[src/rtl/cpu_pkg.sv]
// cpu_pkg: shared widths, reset PC, fetch FSM states and fetch entry type
package cpu_pkg;
  localparam int ADDR_W = 10;
  localparam int INSTR_W = 16;
  localparam logic [ADDR_W-1:0] RESET_PC = 10'h000;
  localparam logic [1:0] FIFO_DEPTH = 2'd2;
  typedef enum logic [1:0] {F_IDLE, F_WAIT, F_DROP} fetch_state_t;
  typedef struct packed {
    logic [ADDR_W-1:0]  pc;
    logic [INSTR_W-1:0] instr;
  } fetch_entry_t;
endpackage

[src/rtl/instr_fifo.sv]
// instr_fifo: two-entry shift FIFO of fetch entries; flush overrides push and pop
module instr_fifo
  import cpu_pkg::*;
(
  input  logic         clk,
  input  logic         rst_n,
  input  logic         push,
  input  logic         pop,
  input  logic         flush,
  input  fetch_entry_t din,
  output logic [1:0]   count,
  output fetch_entry_t head,
  output logic         valid
);
  fetch_entry_t r_mem [2];
  logic [1:0] r_count;
  logic w_pop;
  logic w_slot;
  assign w_pop = pop && r_count != 2'd0;
  assign w_slot = r_count[1] | (r_count[0] & !w_pop);
  // shift out the head on pop, then write the new entry into the first free slot
  always_ff @(posedge clk or negedge rst_n) begin
    if (!rst_n) begin
      r_mem[0] <= '0;
      r_mem[1] <= '0;
      r_count <= 2'd0;
    end else if (flush) begin
      r_count <= 2'd0;
    end else begin
      if (w_pop) r_mem[0] <= r_mem[1];
      if (push) r_mem[w_slot] <= din;
      r_count <= r_count + {1'b0, push} - {1'b0, w_pop};
    end
  end
  assign count = r_count;
  assign head = r_mem[0];
  assign valid = r_count != 2'd0;
endmodule

[src/rtl/instruction_fetch.sv]
// instruction_fetch: PC owner, single-outstanding program-memory reader and prefetch buffer
module instruction_fetch
  import cpu_pkg::*;
(
  input  logic               clk,
  input  logic               rst_n,
  output logic               pmem_req,
  output logic [ADDR_W-1:0]  pmem_addr,
  input  logic               pmem_ack,
  input  logic [INSTR_W-1:0] pmem_rdata,
  output logic               instr_valid,
  output logic [INSTR_W-1:0] instr,
  output logic [ADDR_W-1:0]  instr_pc,
  input  logic               instr_ready,
  input  logic               jump_en,
  input  logic [ADDR_W-1:0]  jump_addr,
  input  logic               halt
);
  fetch_state_t r_state;
  logic [ADDR_W-1:0] r_pc;
  logic [ADDR_W-1:0] r_addr;
  logic r_req;
  logic [1:0] w_count;
  logic [1:0] w_count_next;
  logic w_push;
  logic w_pop;
  logic w_can;
  fetch_entry_t w_head;
  assign w_push = r_state == F_WAIT && pmem_ack && !jump_en;
  assign w_pop = instr_valid && instr_ready && !jump_en;
  assign w_count_next = jump_en ? 2'd0 : w_count + {1'b0, w_push} - {1'b0, w_pop};
  assign w_can = !halt && w_count_next < FIFO_DEPTH;
  instr_fifo u_fifo (
    .clk   (clk),
    .rst_n (rst_n),
    .push  (w_push),
    .pop   (w_pop),
    .flush (jump_en),
    .din   ({r_addr, pmem_rdata}),
    .count (w_count),
    .head  (w_head),
    .valid (instr_valid)
  );
  // sequencer: a read still in flight at a redirect is drained in F_DROP; otherwise the target issues at once
  always_ff @(posedge clk or negedge rst_n) begin
    if (!rst_n) begin
      r_state <= F_IDLE;
      r_pc <= RESET_PC;
      r_addr <= RESET_PC;
      r_req <= 1'b0;
    end else if (jump_en && r_state != F_IDLE && !pmem_ack) begin
      r_pc <= jump_addr;
      r_state <= F_DROP;
    end else if (jump_en) begin
      r_pc <= halt ? jump_addr : jump_addr + 1'b1;
      r_addr <= halt ? r_addr : jump_addr;
      r_req <= !halt;
      r_state <= halt ? F_IDLE : F_WAIT;
    end else if (r_state == F_IDLE || pmem_ack) begin
      r_addr <= w_can ? r_pc : r_addr;
      r_pc <= w_can ? r_pc + 1'b1 : r_pc;
      r_req <= w_can;
      r_state <= w_can ? F_WAIT : F_IDLE;
    end
  end
  assign pmem_req = r_req;
  assign pmem_addr = r_addr;
  assign instr = w_head.instr;
  assign instr_pc = w_head.pc;
  // the issue rule only lets a read start when its result will have room
  assert property (@(posedge clk) disable iff (!rst_n) !(w_push && w_count == FIFO_DEPTH));
endmodule
[config.mk]
export PLATFORM = ihp-sg13g2
export DESIGN_NAME = instruction_fetch
export DESIGN_NICKNAME = d
export VERILOG_FILES = /design/src/rtl/cpu_pkg.sv /design/src/rtl/instr_fifo.sv /design/src/rtl/instruction_fetch.sv
export SDC_FILE = /design/constraint.sdc
export NUM_CORES = 1
export LEC_CHECK = 0
export BUFFER_PORTS_ARGS = -buffer_cell sg13g2_buf_4
export CAP_MARGIN = 20
export CORE_MARGIN = 35
export CORE_UTILIZATION = 35
export DETAILED_ROUTE_END_ITERATION = 16
export MAX_ROUTING_LAYER = Metal4
export SLEW_MARGIN = 25
export SYNTH_ARGS = -nofsm -noshare
export SYNTH_HDL_FRONTEND = slang
export SYNTH_SLANG_ARGS = --single-unit
[constraint.sdc]
create_clock -name clk -period 1.4 [get_ports clk]
set_clock_uncertainty 0.05 [all_clocks]
set_input_delay 0.28 -clock clk [delete_from_list [all_inputs] [get_ports clk]]
set_output_delay 0.28 -clock clk [all_outputs]
set_load 0.005 [all_outputs]
== Yosys cells after proc, flatten, opt, wreduce, memory -nomap -nowiden ==
Index checks and enable logic that the tools add are counted.
Storage, ports and cells
  register bits after elaboration: 77
  output and inout port bits: 38
  logic and storage cells: 73
Cells by class
  $add $sub $neg: 5
  $lt $le $gt $ge: 3
  eq/ne operators: 2
  multiplexer cells: 24
  bitwise logic cells: 5
  reductions and logical operators: 25
Operators with widths (count)
  $mux 10: 9
  $mux 26: 3
  $bwmux 52: 1
  $mux 52: 1
  $demux 26 s1: 1
  $add 10x1->10 const B: 2
  $mux 2: 5
  $logic_and 1x1->1: 9
  $reduce_bool 2->1: 4
  $reduce_and 2->1: 3
  $reduce_bool 3->1: 2
  $logic_not 1->1: 4
  $mux 1: 4
  $reduce_and 4->1: 1
  $sub 2x1->2: 2
  $add 2x1->2: 1
  $eq 2x1->1 const B: 1
  $ge 2x2->1 const B: 1
  $logic_not 2->1: 1
  $lt 2x1->1 const B: 1
  $lt 2x2->1 const B: 1
  $ne 2x2->1 const B: 1
  $not 1->1: 2
  $not 1->2: 1
  3 further kinds: 3

== Logic depth before layout (Yosys ltp) ==
Gate-level depths: netlist of run 1.
  word-level depth: 14
  gate-level depth with buffers: 9
  mapped depth without buffers: 6

== Cells and area by module ==
A second synthesis of run 1 with hierarchy kept.
Second synthesis, totals
  cell total of the unflattened synthesis: 422
  area total of the unflattened synthesis: 7700.2 um^2
By module, submodules not included
  instr_fifo: instances 1, cells an instance 252, area an instance 4915.2 um^2, seq. area each 2645.4 um^2
  instruction_fetch: instances 1, cells an instance 170, area an instance 2785.1 um^2, seq. area each 1126.7 um^2

== Least setup slack after synthesis of run 1 ==
OpenSTA, ideal clock, no wires.
  path kind: input port to flip-flop
  start: input jump_en
  end: register r_pc[2]
  setup time: 0.128 ns
  data arrival time: 1.084 ns
  data required time: 1.222 ns
  slack: 0.138 ns
  stages on the path: 8
  path buffers: 2
  path through: buf_8 > nor2b_2 > a21o_1 > and4_1 > buf_8 > nand4_1 > xor2_1 > o21ai_1
Between the ends
  word-level cells in the longest chain between the ends: 9
  elaborated cells between the ends (all ways): 15
  classes of those cells: add/sub (2); order compare (1); mux (3); reduce/logical (9)
RTL lines
  start, declared: RTL line instruction_fetch.sv:15  | input logic jump_en,
  $logic_not 1->1: RTL line instruction_fetch.sv:29, instruction_fetch.sv:30
  $logic_and 1x1->1: RTL line instruction_fetch.sv:29  | assign w_push = r_state == F_WAIT && pmem_ack && !jump_en;
  $add 2x1->2: RTL line instruction_fetch.sv:31  | assign w_count_next = jump_en ? 2'd0 : w_count + {1'b0, w_push} - {1'b0, w_pop};
  $sub 2x1->2: RTL line instruction_fetch.sv:31
  $mux 2: RTL line instruction_fetch.sv:31
  $lt 2x2->1: RTL line instruction_fetch.sv:32  | assign w_can = !halt && w_count_next < FIFO_DEPTH;
  $logic_and 1x1->1: RTL line instruction_fetch.sv:32
  $reduce_bool 3->1 (no source line)
  $reduce_and 2->1 (no source line)
  end signal, assigned: RTL line instruction_fetch.sv:52  | r_pc <= jump_addr;
  end signal, assigned: RTL line instruction_fetch.sv:55  | r_pc <= halt ? jump_addr : jump_addr + 1'b1;
  end signal, assigned: RTL line instruction_fetch.sv:61  | r_pc <= w_can ? r_pc + 1'b1 : r_pc;
  end, declared: RTL line instruction_fetch.sv:20  | logic [ADDR_W-1:0] r_pc;
Several ways; a longest one is shown, not always the timed one.
A chain may end at the register's enable or synchronous reset.

== Final worst setup path of run 1 ==
  start: register r_state[0]
  end: register r_pc[2]
Between the ends
  word-level cells in the longest chain between the ends: 10
  elaborated cells between the ends (all ways): 17
  classes of those cells: add/sub (2); order compare (1); eq/ne (1); mux (2); reduce/logical (11)
RTL lines
  start, declared: RTL line instruction_fetch.sv:19  | fetch_state_t r_state;
  start signal, assigned: RTL line instruction_fetch.sv:58  | r_state <= halt ? F_IDLE : F_WAIT;
  start signal, assigned: RTL line instruction_fetch.sv:63  | r_state <= w_can ? F_WAIT : F_IDLE;
  $eq 2x1->1: RTL line instruction_fetch.sv:29
  $logic_and 1x1->1 (2 in a row): RTL line instruction_fetch.sv:29
  $add 2x1->2: RTL line instruction_fetch.sv:31
  $sub 2x1->2: RTL line instruction_fetch.sv:31
  $mux 2: RTL line instruction_fetch.sv:31
  $lt 2x2->1: RTL line instruction_fetch.sv:32
  $logic_and 1x1->1: RTL line instruction_fetch.sv:32
  $reduce_bool 3->1 (no source line)
  $reduce_and 2->1 (no source line)
Several ways; a longest one is shown, not always the timed one.

==> results of run 1 <==
where the power goes:
group	internal [mW]	total, mW	switching, mW
Combinational	0.736	1.17	0.432
Clock	1.71	2.42	0.707
Sequential	3.70	3.92	0.215
worst max-delay path: cells and delay by family, from the launching register on:
kind | cells | cell delay (ps)
compound gates | 2 | 200
xor+xnor | 1 | 130
buf+inv | 1 | 120
flops | 1 | 190
simple gates | 3 | 470
synth_stat cells (3+ instances only):
| master | count |
|---|---|
| inv_1 | 3 |
| o21ai_1 | 7 |
| xor2_1 | 8 |
| mux2_1 | 29 |
| nand2b_1 | 4 |
| nand4_1 | 7 |
| and2_1 | 4 |
| nor2_1 | 45 |
| nand3_1 | 7 |
| buf_2 | 5 |
| dfrbpq_1 | 77 |
| nor2b_1 | 39 |
| nand2_1 | 14 |
| xnor2_1 | 12 |
| a21oi_1 | 76 |
| a21o_1 | 4 |
| buf_1 | 42 |
through the flow:
| step | hold WS (ps) | utilization, % | setup TNS (ps) |
|---|---|---|---|
| floorplan | 228.5 | - | 0 |
| global placement | 256.8 | 42.06 | 0 |
| detailed placement | 251.1 | 42.10 | -64.00 |
| CTS | 72.54 | 46.10 | 0 |
| global route | 74.32 | 46.10 | 0 |
| finish | 79.11 | 46.10 | 0 |
path summary, 6_finish.rpt:
kind | slack (ps) | depth (start not counted) | startpoint | end
max reg2reg | 110 | 7 | r_state[0] | r_pc[2]
min reg2reg | 250 | 2 | r_state[1] | r_state[1]
max in group asynchronous | 690 | 3 | rst_n | u_fifo.r_mem[8]
max | 110 | 7 | r_state[0] | r_pc[2]
min | 80 | 2 | pmem_ack | r_state[1]
min in group asynchronous | 160 | 1 | rst_n | r_pc[0]
cell type report:
| cell class | instances | area, µm² | share of cell area (%) |
|---|---|---|---|
| clock buffers | 17 | 749.3 | 8.493 |
| clock inverters | 3 | 16.33 | 0.1851 |
| inverters | 3 | 16.33 | 0.1851 |
| multi-input cells | 269 | 2765 | 31.34 |
| flip-flops and latches | 77 | 3772 | 42.75 |
| repair buffers | 122 | 1504 | 17.05 |
layer usage:
metal / share of wire, % / track usage (%) / vias to the layer above
Metal1: - / - / 1570
Metal2: 50 / 9.253 / 1286
Metal5: 0 / - / -
Metal3: 49 / 7.448 / 18
Metal4: 0.54 / 0 / 0
sequential cells by signal, summed over array words and instances (netlist names):
signal,count
pmem_addr,10
pmem_req,1
r_pc,10
r_state,2
u_fifo.count,2
u_fifo.head,26
u_fifo.r_mem,26
kinds of logic (layout without fill, tap and decap cells):
group,count (synthesis),count (layout),synth area share [%]
flip-flops,77,77,54.16
AO/OA/AOI/OAI,88,88,11.70
AND/OR/NAND/NOR,132,132,16.28
buffers and inverters,53,145,6.147
multiplexers,29,29,7.554
XOR/XNOR,20,20,4.168
==> impl_results.md, run 1 <==
- Status: complete, but fails checks
- Failing checks: fanout limit
- Max_cap viols: 0
- Syn Std Cell Area: between 0.006 and 0.007 mm²
- Final Instance Count excl. Fillers: a little under 500
- Area after DPL: 0.008058 mm²
- Residual DRC: 0
- Final ANT Viol Nets: 0
- Starting Density: a little over a third
- Critical path's slowest cell: dfrbpq_1
- HPWL after DPL: 11080 µm
- Chip Width: about 210 µm
- Final min period: 1288 ps
- First-pass GRT wire length: 21010 µm
- Vias in the first global route: 3064
- Power per Cell Area: 850.5 mW/mm²
- Diodes inserted: 0
- Routed wire per std cell: about 28 µm
- GRT Util Overall: 5.715%
- Syn_nets: 431
- Initial antenna violation count: 0
- Clock sink total: slightly below 80
- TritonCTS buffer count: 17
- Maximum fanout along the worst path: 5
- Clock transition at path regs: approximately 30 ps
- Well Taps: 0
- Metal3 routed WL: about 6700 µm
- CP max stage delay: 190 ps
- Synthesis-to-finish area growth: 26.67%
- Post-route clock period utilization: around 92%
- Routed wire length: 13710 µm
- H-tree Lvls: 4
- RSZ-0062 raised after global routing: false
- DP Cell Count: about 470
- Metal4 wire length: 74 µm
- Top cell type's share of synthesized area: 54.16%
- Startpoint Class: flop
- Worst slew margin: 90.63%
- Cell taking the most area after synthesis: dfrbpq_1
- Pre-CTS WS: -21.73 ps
- Pre-antenna DRT Iters: 4
- Maximum operating frequency: 0.7763 GHz
- Largest net degree at the start of global routing: 17
- Hold buffer count at cts: 0
- Gpl congestion: 0.6507
- Synth warnings: 1
- Pins over their fanout limit: 1
- Post-route cell area: 0.008823 mm²
- Commonest non-fill, non-tap cells in the layout: 77 x dfrbpq_1, 76 x a21oi_1, 71 x buf_4
- Initial DRC Count: 143
- Hold Vio Cnt, Final: 0
- Ports: 70
- Final Setup Violations: 0
- Filler cells: 1116
- DIE AREA: about 0.045 mm²
- Crit end category: flop
- Final WS setup: 111.8 ps
- Fin. max-slew vios: 0
- Critical path cell sequence: nor2b_2 > a21o_1 > and4_1 > buf_2 > nand4_1 > xor2_1 > o21ai_1
- Post-synth top flop: dfrbpq_1
- Number of cell rows: 36
- Tightest Hold Check Type: in -> reg
- CTS Root Cell: buf_8
- CTS tree: done
- Post-CTS Setup Inserts: 0
- Routed Metal2 length: 6903 µm
- WS Path Type: reg -> reg
- DR vias: 2874
- Syn avg cell area: 17.46 µm²
- Share of layout cells above drive strength 1: 22.00%
- Post-synthesis register bit count: 77
- Top cells by area, synth: dfrbpq_1 54%, a21oi_1 9.9%, mux2_1 7.6%
- Largest buffer count on any clock path: 2
- Clock Latency Late Sink: between 200 and 300 ps
- Library cells used by synthesis: 28
- Post-synthesis sequential area ratio: a little over half
- Core Area: between 0.015 and 0.02 mm²
- Post-CTS sizing: 0
- Worst path required time: about 1500 ps
- Die height: 211.1 µm
- Net count, final: roughly 520
- # port buffers: 69
- Commonest non-fill, non-tap cell in the layout: dfrbpq_1
- P_leak: 712.0 nW
- GR Overflow Total: 0
- Total Power: about 7.5 mW
- Via density: 5.853
- Worst Tran Pin Value: 234.9 ps
- CP Data Arrival Time: 1400 ps
- Mapped Cells: 399
- VDD IR max: 11630 µV
Note: power is estimated with default switching activity, not from simulation.
==> inputs of run 2 (changes only) <==
CTS_CLUSTER_SIZE = 6   (was not set)
PLACE_DENSITY = 0.58   (was not set)
==> run 2 against run 1 <==
The run still ends with fanout limit unresolved. Total power increased by 0.12%. Register-to-register slack hardly changed. Core utilization increased by 0.39 points.
==> impl_results.md, run 2 (same netlist as run 1, synthesis figures left out) <==
- Status: complete, but fails checks (unchanged)
- Failing checks: fanout limit (unchanged)
- Power per Cell Area: 844.4 mW/mm² (was 850.5 mW/mm²)
- Final Setup Violations: 0 (unchanged)
- Initial DRC Count: 122 (was 143)
- Commonest non-fill, non-tap cell in the layout: dfrbpq_1 (unchanged)
- TritonCTS buffer count: 17 (unchanged)
- Final min period: 1301 ps (was 1288 ps)
- Share of layout cells above drive strength 1: 22.69% (was 22.00%)
- Worst path required time: 1530 ps (was 1510 ps)
- Starting Density: 36.40% (unchanged)
- CP Data Arrival Time: 1430 ps (was 1400 ps)
- Residual DRC: 0 (unchanged)
- Maximum operating frequency: 0.7686 GHz (was 0.7763 GHz)
- Routed wire length: 13960 µm (was 13710 µm)
- Commonest non-fill, non-tap cells in the layout: 77 x dfrbpq_1, 76 x a21oi_1, 71 x buf_4 (unchanged)
- CTS tree: done (unchanged)
- DIE AREA: 0.04455 mm² (unchanged)
- Final WS setup: 98.90 ps (was 111.8 ps)
- Die height: 211.1 µm (unchanged)
- Post-route setup TNS: 0 ps (unchanged)
- Pre-CTS WS: -47.02 ps (was -21.73 ps)
- Final ANT Viol Nets: 0 (unchanged)
- Sw Share: 18.08% (was 18.05%)
- Number of cell rows: 36 (unchanged)
- VDD IR max: 13810 µV (was 11630 µV)
- Switching power: 1.358 mW (was 1.354 mW)
- Final Instance Count excl. Fillers: 498 (was 491)
- Max layer used: Metal4 (unchanged)
- CTS Root Cell: buf_8 (unchanged)
- WS Path Type: reg -> reg (unchanged)
- RSZ-0062 raised after global routing: false (unchanged)
- Net count, final: 529 (was 522)
- Synthesis-to-finish area growth: 27.74% (was 26.67%)
- Clock Latency Late Sink: 290 ps (about the same)
- Pre-antenna DRT Iters: 4 (unchanged)
- P_leak: 704.2 nW (was 712.0 nW)
- H-tree Lvls: 4 (unchanged)
- # port buffers: 69 (unchanged)
- GRT Util Overall: 5.927% (was 5.715%)
- Pins over their fanout limit: 1 (unchanged)
- GR Overflow Total: 0 (unchanged)
- Fin. max-slew vios: 0 (unchanged)
- Clock transition at path regs: 30 ps (about the same)
- Clock power frac: 32.3% (was 32.2%)
- Combinational cell fraction of total power: 15.6% (about the same)
- Startpoint Class: flop (unchanged)
- Post-route clock period utilization: 92.94% (was 92.01%)
- Routed wire per std cell: 28.02 µm (was 27.92 µm)
- HPWL after DPL: 11090 µm (was 11080 µm)
- Internal power: 6.154 mW (was 6.149 mW)
- Vias in the first global route: 3109 (was 3064)
- Well Taps: 0 (unchanged)
- Worst Tran Pin Value: 224.9 ps (was 234.9 ps)
- Ports: 70 (unchanged)
- Hold buffer count at cts: 0 (unchanged)
- Chip Width: 211.1 µm (unchanged)
- Gpl congestion: 0.6121 (was 0.6507)
- Core Area: 0.01914 mm² (unchanged)
- Seq pwr share: 52.0% (was 52.2%)
- Largest net degree at the start of global routing: 17 (unchanged)
- Tightest Hold Check Type: in -> reg (unchanged)
- Initial antenna violation count: 0 (unchanged)
- Largest buffer count on any clock path: 2 (unchanged)
- Via density: 5.825 (was 5.853)
- Hold Vio Cnt, Final: 0 (unchanged)
- First-pass GRT wire length: 21310 µm (was 21010 µm)
- DR vias: 2901 (was 2874)
- Max_cap viols: 0 (unchanged)
- Maximum fanout along the worst path: 5 (unchanged)
- Diodes inserted: 0 (unchanged)
- Clock sink total: 77 (unchanged)
- Crit end category: flop (unchanged)
- Final Core Density: 46.49% (was 46.10%)
- Metal4 wire length: 51 µm (was 74 µm)
- Worst slew margin: 91.03% (was 90.63%)
- Routed Metal2 length: 7033 µm (was 6903 µm)
- Metal3 routed WL: 6870 µm (was 6731 µm)
- DP Cell Count: 478 (was 471)
## run 2: changes by cell type in the layout (fill, tap and decap cells not counted), sizes merged
cell  previous run  this run
buf            139       146
## run 2: power groups by stage
stage / Combinational, mW / Clock [mW] / Sequential, mW
3_3_place_gp: 1.20 / 0 / 3.94
3_5_place_dp: 1.21 / 0 / 3.94
5_1_grt: 1.31 / 2.55 / 3.97
4_1_cts: 1.22 / 2.47 / 3.92
2_1_floorplan: 0.668 / 0 / 3.86
6_report: 1.17 / 2.43 / 3.91
## run 2: routing by layer
layer / up-vias / global-route usage [%]
Metal1: 1591 / -
Metal3: 7 / 7.616
Metal4: 0 / 0
Metal2: 1303 / 9.734
Metal5: - / -
## run 2: through the flow
step                cell area [µm²]  hold WS [ps]  total power [mW]
CTS                            8896         66.17             7.613
finish                         8898         80.61             7.513
global placement               8123         258.8             5.133
global route                   8898         60.16             7.834
detailed placement             8130         260.2             5.148
floorplan                      6965         228.5             4.526
## run 2: repair_timing
item,CTS,global route
endpoints found under the setup margin,0,1
hold endpoints to repair,0,0
resized for setup,0,1
setup buffers,0,0
## run 2: worst paths after layout
path | start | to | slack (ps) | cells after the start
setup / recovery | r_state[0] | r_pc[7] | 100 | 7
hold / removal | pmem_ack | r_state[1] | 80 | 2
setup reg to reg | r_state[0] | r_pc[7] | 100 | 7
hold reg to reg | u_fifo.r_mem[21] | u_fifo.r_mem[21] | 270 | 1
max in group asynchronous | rst_n | u_fifo.r_mem[6] | 710 | 3
min in group asynchronous | rst_n | u_fifo.head[21] | 140 | 1
## run 2: final cells by class
cell class / instances / area (µm²)
clock inverters: 3 / 16.33
clock buffers: 17 / 749.3
inverters: 3 / 16.33
multi-input cells: 269 / 2767
repair buffers: 129 / 1577
flip-flops and latches: 77 / 3772
fillers: 1138 / 10240
## run 2: worst max-delay path: stages (launching register included)
cell	delay (ps)
dfrbpq_1	200
nor2b_2	160
a21o_1	130
and4_1	190
buf_1	140
nand3_1	100
xnor2_1	110
mux2_1	110
